**src/rtl/dcache_dual_core_arb_pkg.sv**
```systemverilog
// Shared constants for the dual-core dcache request arbiter and its round-robin grant block.
package dcache_dual_core_arb_pkg;

  localparam int unsigned DCACHE_ARB_TAG_BITS_DEF = 14;
  localparam int unsigned DCACHE_ARB_CORE_ID_BIT  = DCACHE_ARB_TAG_BITS_DEF;

  localparam logic CORE0 = 1'b0;
  localparam logic CORE1 = 1'b1;

  function automatic logic [1:0] core_onehot(input logic id);
    return (id == CORE1) ? 2'b10 : 2'b01;
  endfunction

endpackage

```
**src/rtl/dcache_dual_core_arb_rr_arb2.sv**
```systemverilog
// rr_arb2: two-input round-robin grant; pointer favours the core not granted last.
module rr_arb2
  import dcache_dual_core_arb_pkg::*;
(
  input  logic       clk,
  input  logic       rst_n,
  input  logic [1:0] i_req,
  input  logic       i_accept,
  output logic [1:0] o_gnt,
  output logic       o_gnt_id
);

  logic r_ptr;
  logic w_gnt_id;

  always_comb begin
    w_gnt_id = CORE0;
    if (i_req[0] && i_req[1]) begin
      w_gnt_id = r_ptr;
    end else if (i_req[1]) begin
      w_gnt_id = CORE1;
    end
  end

  assign o_gnt    = i_req & core_onehot(w_gnt_id);
  assign o_gnt_id = w_gnt_id;

  always_ff @(posedge clk or negedge rst_n) begin
    if (!rst_n) begin
      r_ptr <= CORE0;
    end else if (i_accept) begin
      r_ptr <= ~w_gnt_id;
    end
  end

endmodule

```
**src/rtl/dcache_dual_core_arb.sv**
```systemverilog
// Registered round-robin arbiter: two cores onto one dcache request port, responses steered by tag MSB.
// Optional perf counters when DCACHE_ARB_PERF_EN is defined.
module dcache_dual_core_arb
  import dcache_dual_core_arb_pkg::*;
#(
  parameter int unsigned CORE_TAG_BITS = DCACHE_ARB_CORE_ID_BIT,
  parameter int unsigned ADDR_BITS     = 32,
  parameter int unsigned DATA_BITS     = 128,
  parameter int unsigned OP_BITS       = 4
) (
  input  logic                     clk,
  input  logic                     reset_n,
  input  logic                     reset_core0,
  input  logic                     reset_core1,
  input  logic                     core0_req_val,
  output logic                     core0_req_rdy,
  input  logic [OP_BITS-1:0]       core0_req_op,
  input  logic [ADDR_BITS-1:0]     core0_req_addr,
  input  logic [DATA_BITS-1:0]     core0_req_data,
  input  logic [DATA_BITS/8-1:0]   core0_req_wmask,
  input  logic [CORE_TAG_BITS-1:0] core0_req_tag,
  input  logic                     core1_req_val,
  output logic                     core1_req_rdy,
  input  logic [OP_BITS-1:0]       core1_req_op,
  input  logic [ADDR_BITS-1:0]     core1_req_addr,
  input  logic [DATA_BITS-1:0]     core1_req_data,
  input  logic [DATA_BITS/8-1:0]   core1_req_wmask,
  input  logic [CORE_TAG_BITS-1:0] core1_req_tag,
  output logic                     dc_req_val,
  input  logic                     dc_req_rdy,
  output logic [OP_BITS-1:0]       dc_req_op,
  output logic [ADDR_BITS-1:0]     dc_req_addr,
  output logic [DATA_BITS-1:0]     dc_req_data,
  output logic [DATA_BITS/8-1:0]   dc_req_wmask,
  output logic [CORE_TAG_BITS:0]   dc_req_tag,
  input  logic                     dc_resp_val,
  input  logic [DATA_BITS-1:0]     dc_resp_data,
  input  logic [CORE_TAG_BITS:0]   dc_resp_tag,
  output logic                     core0_resp_val,
  output logic                     core1_resp_val,
  output logic [DATA_BITS-1:0]     core_resp_data,
  output logic [CORE_TAG_BITS-1:0] core_resp_tag
`ifdef DCACHE_ARB_PERF_EN
  ,
  input  logic                     perf_clear,
  output logic [31:0]              perf_grant0,
  output logic [31:0]              perf_grant1,
  output logic [31:0]              perf_conflict
`endif
);

  logic                     w_eff_val0;
  logic                     w_eff_val1;
  logic                     w_load;
  logic                     w_accept;
  logic [1:0]               w_gnt;
  logic                     w_gnt_id;

  logic                     r_val;
  logic [OP_BITS-1:0]       r_op;
  logic [ADDR_BITS-1:0]     r_addr;
  logic [DATA_BITS-1:0]     r_data;
  logic [DATA_BITS/8-1:0]   r_wmask;
  logic [CORE_TAG_BITS:0]   r_tag;

  assign w_eff_val0 = core0_req_val & ~reset_core0;
  assign w_eff_val1 = core1_req_val & ~reset_core1;

  // Single-entry output stage refills in the same cycle the dcache drains it.
  assign w_load   = ~r_val | dc_req_rdy;
  assign w_accept = |w_gnt & w_load;

  rr_arb2 u_rr_arb2 (
    .clk      (clk),
    .rst_n    (reset_n),
    .i_req    ({w_eff_val1, w_eff_val0}),
    .i_accept (w_accept),
    .o_gnt    (w_gnt),
    .o_gnt_id (w_gnt_id)
  );

  assign core0_req_rdy = w_gnt[0] & w_load;
  assign core1_req_rdy = w_gnt[1] & w_load;

  always_ff @(posedge clk or negedge reset_n) begin
    if (!reset_n) begin
      r_val   <= 1'b0;
      r_op    <= '0;
      r_addr  <= '0;
      r_data  <= '0;
      r_wmask <= '0;
      r_tag   <= '0;
    end else if (w_load) begin
      r_val <= w_accept;
      if (w_accept) begin
        if (w_gnt_id == CORE1) begin
          r_op    <= core1_req_op;
          r_addr  <= core1_req_addr;
          r_data  <= core1_req_data;
          r_wmask <= core1_req_wmask;
          r_tag   <= {CORE1, core1_req_tag};
        end else begin
          r_op    <= core0_req_op;
          r_addr  <= core0_req_addr;
          r_data  <= core0_req_data;
          r_wmask <= core0_req_wmask;
          r_tag   <= {CORE0, core0_req_tag};
        end
      end
    end
  end

  assign dc_req_val   = r_val;
  assign dc_req_op    = r_op;
  assign dc_req_addr  = r_addr;
  assign dc_req_data  = r_data;
  assign dc_req_wmask = r_wmask;
  assign dc_req_tag   = r_tag;

  assign core0_resp_val = dc_resp_val & (dc_resp_tag[CORE_TAG_BITS] == CORE0) & ~reset_core0;
  assign core1_resp_val = dc_resp_val & (dc_resp_tag[CORE_TAG_BITS] == CORE1) & ~reset_core1;
  assign core_resp_data = dc_resp_data;
  assign core_resp_tag  = dc_resp_tag[CORE_TAG_BITS-1:0];

`ifdef DCACHE_ARB_PERF_EN
  logic [31:0] r_perf_grant0;
  logic [31:0] r_perf_grant1;
  logic [31:0] r_perf_conflict;

  always_ff @(posedge clk or negedge reset_n) begin
    if (!reset_n) begin
      r_perf_grant0   <= '0;
      r_perf_grant1   <= '0;
      r_perf_conflict <= '0;
    end else if (perf_clear) begin
      r_perf_grant0   <= '0;
      r_perf_grant1   <= '0;
      r_perf_conflict <= '0;
    end else begin
      if (core0_req_rdy) r_perf_grant0 <= r_perf_grant0 + 32'd1;
      if (core1_req_rdy) r_perf_grant1 <= r_perf_grant1 + 32'd1;
      if (w_eff_val0 && w_eff_val1) r_perf_conflict <= r_perf_conflict + 32'd1;
    end
  end

  assign perf_grant0   = r_perf_grant0;
  assign perf_grant1   = r_perf_grant1;
  assign perf_conflict = r_perf_conflict;
`endif

endmodule

```
**config.mk**
```make
export PLATFORM = ihp-sg13g2
export DESIGN_NAME = dcache_dual_core_arb
export DESIGN_NICKNAME = d
export VERILOG_FILES = /design/src/rtl/dcache_dual_core_arb_pkg.sv /design/src/rtl/dcache_dual_core_arb_rr_arb2.sv /design/src/rtl/dcache_dual_core_arb.sv
export SDC_FILE = /design/constraint.sdc
export NUM_CORES = 1
export LEC_CHECK = 0
export ABC_CLOCK_PERIOD_IN_PS = 1200
export BUFFER_PORTS_ARGS = -buffer_cell sg13g2_buf_2
export CAP_MARGIN = 5
export CORE_AREA = 22 22 276 279
export DETAILED_ROUTE_END_ITERATION = 7
export DIE_AREA = 0 0 298 301
export PLACE_DENSITY = 0.74
export SKIP_CTS_REPAIR_TIMING = 1
export SLEW_MARGIN = 25
export SYNTH_ARGS = -nofsm -noshare
export SYNTH_HDL_FRONTEND = slang
export SYNTH_SLANG_ARGS = --single-unit
```
**constraint.sdc**
```tcl
create_clock -name clk -period 1.2 [get_ports clk]
set_clock_uncertainty 0.05 [all_clocks]
set_input_delay 0.24 -clock clk [delete_from_list [all_inputs] [get_ports clk]]
set_output_delay 0.24 -clock clk [all_outputs]
set_load 0.02 [all_outputs]
```
# Word level (Yosys, flattened, before mapping)
# Cells that the tools add are included.
# word_totals
n_memories,0
latch_bits,0
mem_bits_ro,0
inputBits,539
mem_bits_rw,0
ff_bits,197
# classes
n_reduce_logical,3
shift,0
addsub,0
div,0
n_mux,8
multipliers,0
order_cmp,0
n_bitwise,16
eq_ne,0
# op_table
operator,n
$mux 128,1
$mux 32,1
$mux 16,1
$mux 15,1
$and 1x1->1,9
$not 1->1,5
$mux 4,1
$and 2x2->2,1
$mux 1,2
$mux 2,1
$reduce_and 2->1,1
$reduce_or 2->1,1
$logic_and 1x1->1,1
$or 1x1->1,1

# Depth between registers and ports, before layout
# depth
word_depth,9
depth_mapped,7
ltp_nobuf,3

# Hierarchy
# A second synthesis with hierarchy kept.
# hier_totals
hier_cells,792
hier_area_um2,19043.9
# by_module_without_submodules
mod,area_each_um2,instances,cells_each
dcache_dual_core_arb,18929.6,1,783
rr_arb2,114.3,1,9

# Least setup slack after synthesis
# Ideal clock, no wire load.
# synth_path
path_kind,input -> output
startpoint,in reset_core1
endpoint,out core0_req_rdy
path_slack_ps,76
t_arrival_ps,834
stages,5
path_cell_list,nand3b_1 buf_2 buf_4 buf_1 nor2b_1
# synth_via
elab_chain_len,7
word_cells_on_any_way,8
# synth_rtl
item,line_no,source
start: declaration,dcache_dual_core_arb.sv:14,"input logic reset_core1,"
$not 1->1 (*),dcache_dual_core_arb.sv:67,assign w_eff_val1 = core1_req_val & ~reset_core1;
$and 1x1->1 (*),dcache_dual_core_arb.sv:67,
$mux 1 / $logic_and 1x1->1 (equally long branches),"dcache_dual_core_arb_rr_arb2.sv:20, dcache_dual_core_arb_rr_arb2.sv:18",
$mux 1 (*),dcache_dual_core_arb_rr_arb2.sv:18,if (i_req[0] && i_req[1]) begin
$mux 2 (*),dcache_dual_core_arb_pkg.sv:11,return (id == CORE1) ? 2'b10 : 2'b01;
$and 2x2->2 (*),dcache_dual_core_arb_rr_arb2.sv:25,assign o_gnt = i_req & core_onehot(w_gnt_id);
$and 1x1->1 (*),dcache_dual_core_arb.sv:82,assign core0_req_rdy = w_gnt[0] & w_load;
end: declaration,dcache_dual_core_arb.sv:16,"output logic core0_req_rdy,"
# Mark *: on every way between the ends. The rest lies on a longest branch, timed or not.

# Worst setup path in the final report
# layout_path
startpoint,reg u_rr_arb2.r_ptr
endpoint,out core1_req_rdy
# layout_via
elab_chain_len,4
# layout_rtl
item,line_no,source
start: declaration,dcache_dual_core_arb_rr_arb2.sv:13,logic r_ptr;
start signal: assignment,dcache_dual_core_arb_rr_arb2.sv:32,r_ptr <= ~w_gnt_id;
$mux 1,dcache_dual_core_arb_rr_arb2.sv:18,
$mux 2,dcache_dual_core_arb_pkg.sv:11,
$and 2x2->2,dcache_dual_core_arb_rr_arb2.sv:25,
$and 1x1->1,dcache_dual_core_arb.sv:83,assign core1_req_rdy = w_gnt[1] & w_load;
end: declaration,dcache_dual_core_arb.sv:23,"output logic core1_req_rdy,"
# Every way passes these cells.

==> impl_metrics.toml <==
[placement]
port_buffers = 596
place_inst = 2043
finalWeightedCongestion = 0.7215
dpl_cell_area_mm2 = 0.02726
dpl.hpwl_um = 66920

[sta]
finalSetupTns_ns = -3.281
finalHoldViolCount = 0
fmax_mhz = 725.7
worst_pin_slew_ns = 0.2607
layout_setup_ws_ns = -0.1780
fin_crit_ns = 1.378
setup-violations-final = 51
maxSlewHeadroom_pct = 89.60
maxSlewViolCount = 0
period_share_pct = 114.8
drv_fanout = 1
rsz0062_at_grt = "yes"

[route]
drt-pass1-iter-count = 5
routed_wl_um = 88070
ant_nets = 0
wl_metal4_um = 8963
wirelength_metal2_um = 42810
wl_metal3_um = 36080
first_iter_violations = 1599
wl_per_cell_um = 38.31
drc = 0
dr.max_layer_used = "Metal5"
route.vias.total = 14332
vias_per_cell = 6.234

[critical_path]
crit_chain = "inv_2 > a221oi_1 > buf_4 > buf_8 > buf_8"
end_kind = "primary output"
critical_path_peak_fanout = 3
cp-start-kind = "flip-flop"
crit_required_ns = 0.91
max_stage_delay_ns = 0.19
cpMostUsedCell = "buf_8"
cp.arrival_ns = 1.09
critical_path_class = "flip-flop to primary output"
slowest_stage = "dfrbpq_2"

[grt]
grtUsageTotal_pct = 10.89
antenna_found_initial = 0
grt_pass1_vias = 12842
grt_overflow = 0
grt_max_degree = 17
grt_pass1_wl_um = 107200

[job]
maxCapViolations = 0

[cts]
clk_path_buf_depth = 3
cts_tree = "built"
clockRootBuffer = "buf_8"
clkTransAtPathRegs_ns = 0.03
cts_buffers = 49
worstSkewPairLatency_ns = 0.37
cts_max_level = 5
clkSinkCount = 197

[finish]
syn_to_final_growth_pct = 54.70
nNetsFinal = 2835
n_antenna_cell = 0
final_cells = 2299
final_area_mm2 = 0.03218
drive_gt1_share_pct = 35.19

[floorplan]
core_mm2 = 0.06431
die_w_um = 298
start_util_pct = 32.35
io_pins = 881
taps = 0
dieArea_mm2 = 0.08970
dieHeight_um = 301
rows = 67

[synthesis]
synthesis.nets = 1977
synth-seq-cells = 197
synth_area_mm2 = 0.02080
synthCells = 1438
yosysWarningCount = 1
synth_cell_types = 18
ys_seq_area_share_pct = 46.39
syn_avg_cell_area_um2 = 14.47

[power_and_ir_drop]
ir_drop_v = 0.01144
p_leak_nw = 2337
power_density_mw_per_mm2 = 677.6

[outcome]
violations = "max-fanout violations, negative setup slack"
status = "finished, violations left"

[hold_path]
hold_path_class = "primary input to flip-flop"
==> through the flow <==
step / power, mW / setup WS, ns / hold slack (ns) / utilization (%)
2_1_floorplan: 12.72 / 0.07551 / 0.2328 / -
3_3_place_gp: 14.90 / -0.1737 / 0.2371 / 42.37
3_5_place_dp: 15.01 / -0.2693 / 0.2394 / 42.39
4_1_cts: 21.18 / -0.3794 / -0.05893 / 44.77
5_1_grt: 22.48 / -0.2380 / 0.009930 / 50.05
6_report: 21.81 / -0.1780 / 0.009834 / 50.05
==> final timing paths <==
| check | startpoint | end | slack (ns) | cells past startpoint |
|---|---|---|---|---|
| max | u_rr_arb2.r_ptr | core1_req_rdy | -0.18 | 5 |
| min | core1_req_op[1] | dc_req_op[1] | 0.01 | 3 |
| max reg2reg | u_rr_arb2.r_ptr | dc_req_wmask[14] | -0.14 | 7 |
| min reg2reg | dc_req_data[75] | dc_req_data[75] | 0.24 | 2 |
| max in group asynchronous | reset_n | dc_req_data[42] | 0.62 | 4 |
| min in group asynchronous | reset_n | dc_req_data[65] | 0.20 | 3 |
==> power by group <==
part | switching (mW) | internal [mW] | total (mW)
clock network | 2.21 | 3.98 | 6.19
logic | 2.67 | 2.35 | 5.02
registers | 0.468 | 10.1 | 10.6
total | 5.34 | 16.5 | 21.8
==> state kept, by name (all words and copies together), names as in the netlist <==
register / flops
dc_req_addr: 32
dc_req_op: 4
dc_req_val: 1
dc_req_data: 128
u_rr_arb2.r_ptr: 1
dc_req_tag: 15
dc_req_wmask: 16
==> cells by family (layout without fill, tap and decap cells) <==
logic type,after synthesis,after routing,share of synthesized area [%]
compound gates,198,198,13.75
buf+inv,838,1699,25.83
flops,197,197,46.39
simple gates,205,205,14.02
==> cell usage in the layout (no fill, tap or decap) <==
cell	count
a21o_1	1
a21oi_1	1
a221oi_1	195
and4_1	194
buf_1	115
buf_16	22
buf_2	652
buf_4	41
buf_8	89
dfrbpq_1	195
dfrbpq_2	2
dlygate4sd3_1	189
inv_1	590
inv_2	1
nand2_1	2
nand2b_1	2
nand3b_1	1
nor2_1	1
nor2b_1	1
nor2b_2	2
nor3_1	2
o21ai_1	1
==> synthesized netlist by cell type, drive strengths merged <==
master	number	share of area, %
a21oi	1	0.044
nand2b	2	0.087
nor3	2	0.087
a221oi	195	14
nor2	1	0.035
dfrbpq	197	46
a21o	1	0.061
inv	586	15
and4	194	14
nand2	2	0.070
buf	252	11
nand3b	1	0.061
nor2b	3	0.15
o21ai	1	0.044
==> cell type report <==
cell class                      count  area [µm²]
Clock buffer                       49        1504
Clock inverter                      5       27.22
Fill cell                        3424       32120
Inverter                          586        3192
Multi-Input combinational cell    403        5782
Sequential cell                   197        9654
Timing Repair Buffer             1059       12020
==> critical path, delay by kind of cell (launching register included) <==
| kind | cells | cell delay (ns) |
|---|---|---|
| DFF | 1 | 0.19 |
| AOI/OAI and AO/OA | 1 | 0.19 |
| buffers and inverters | 4 | 0.34 |
==> layer usage <==
metal	vias to the layer above	track usage [%]
Metal1	6418	-
Metal2	6737	26.17
Metal3	1160	17.02
Metal4	17	1.512
Metal5	-	0
Power figures use the tool's default switching activity.
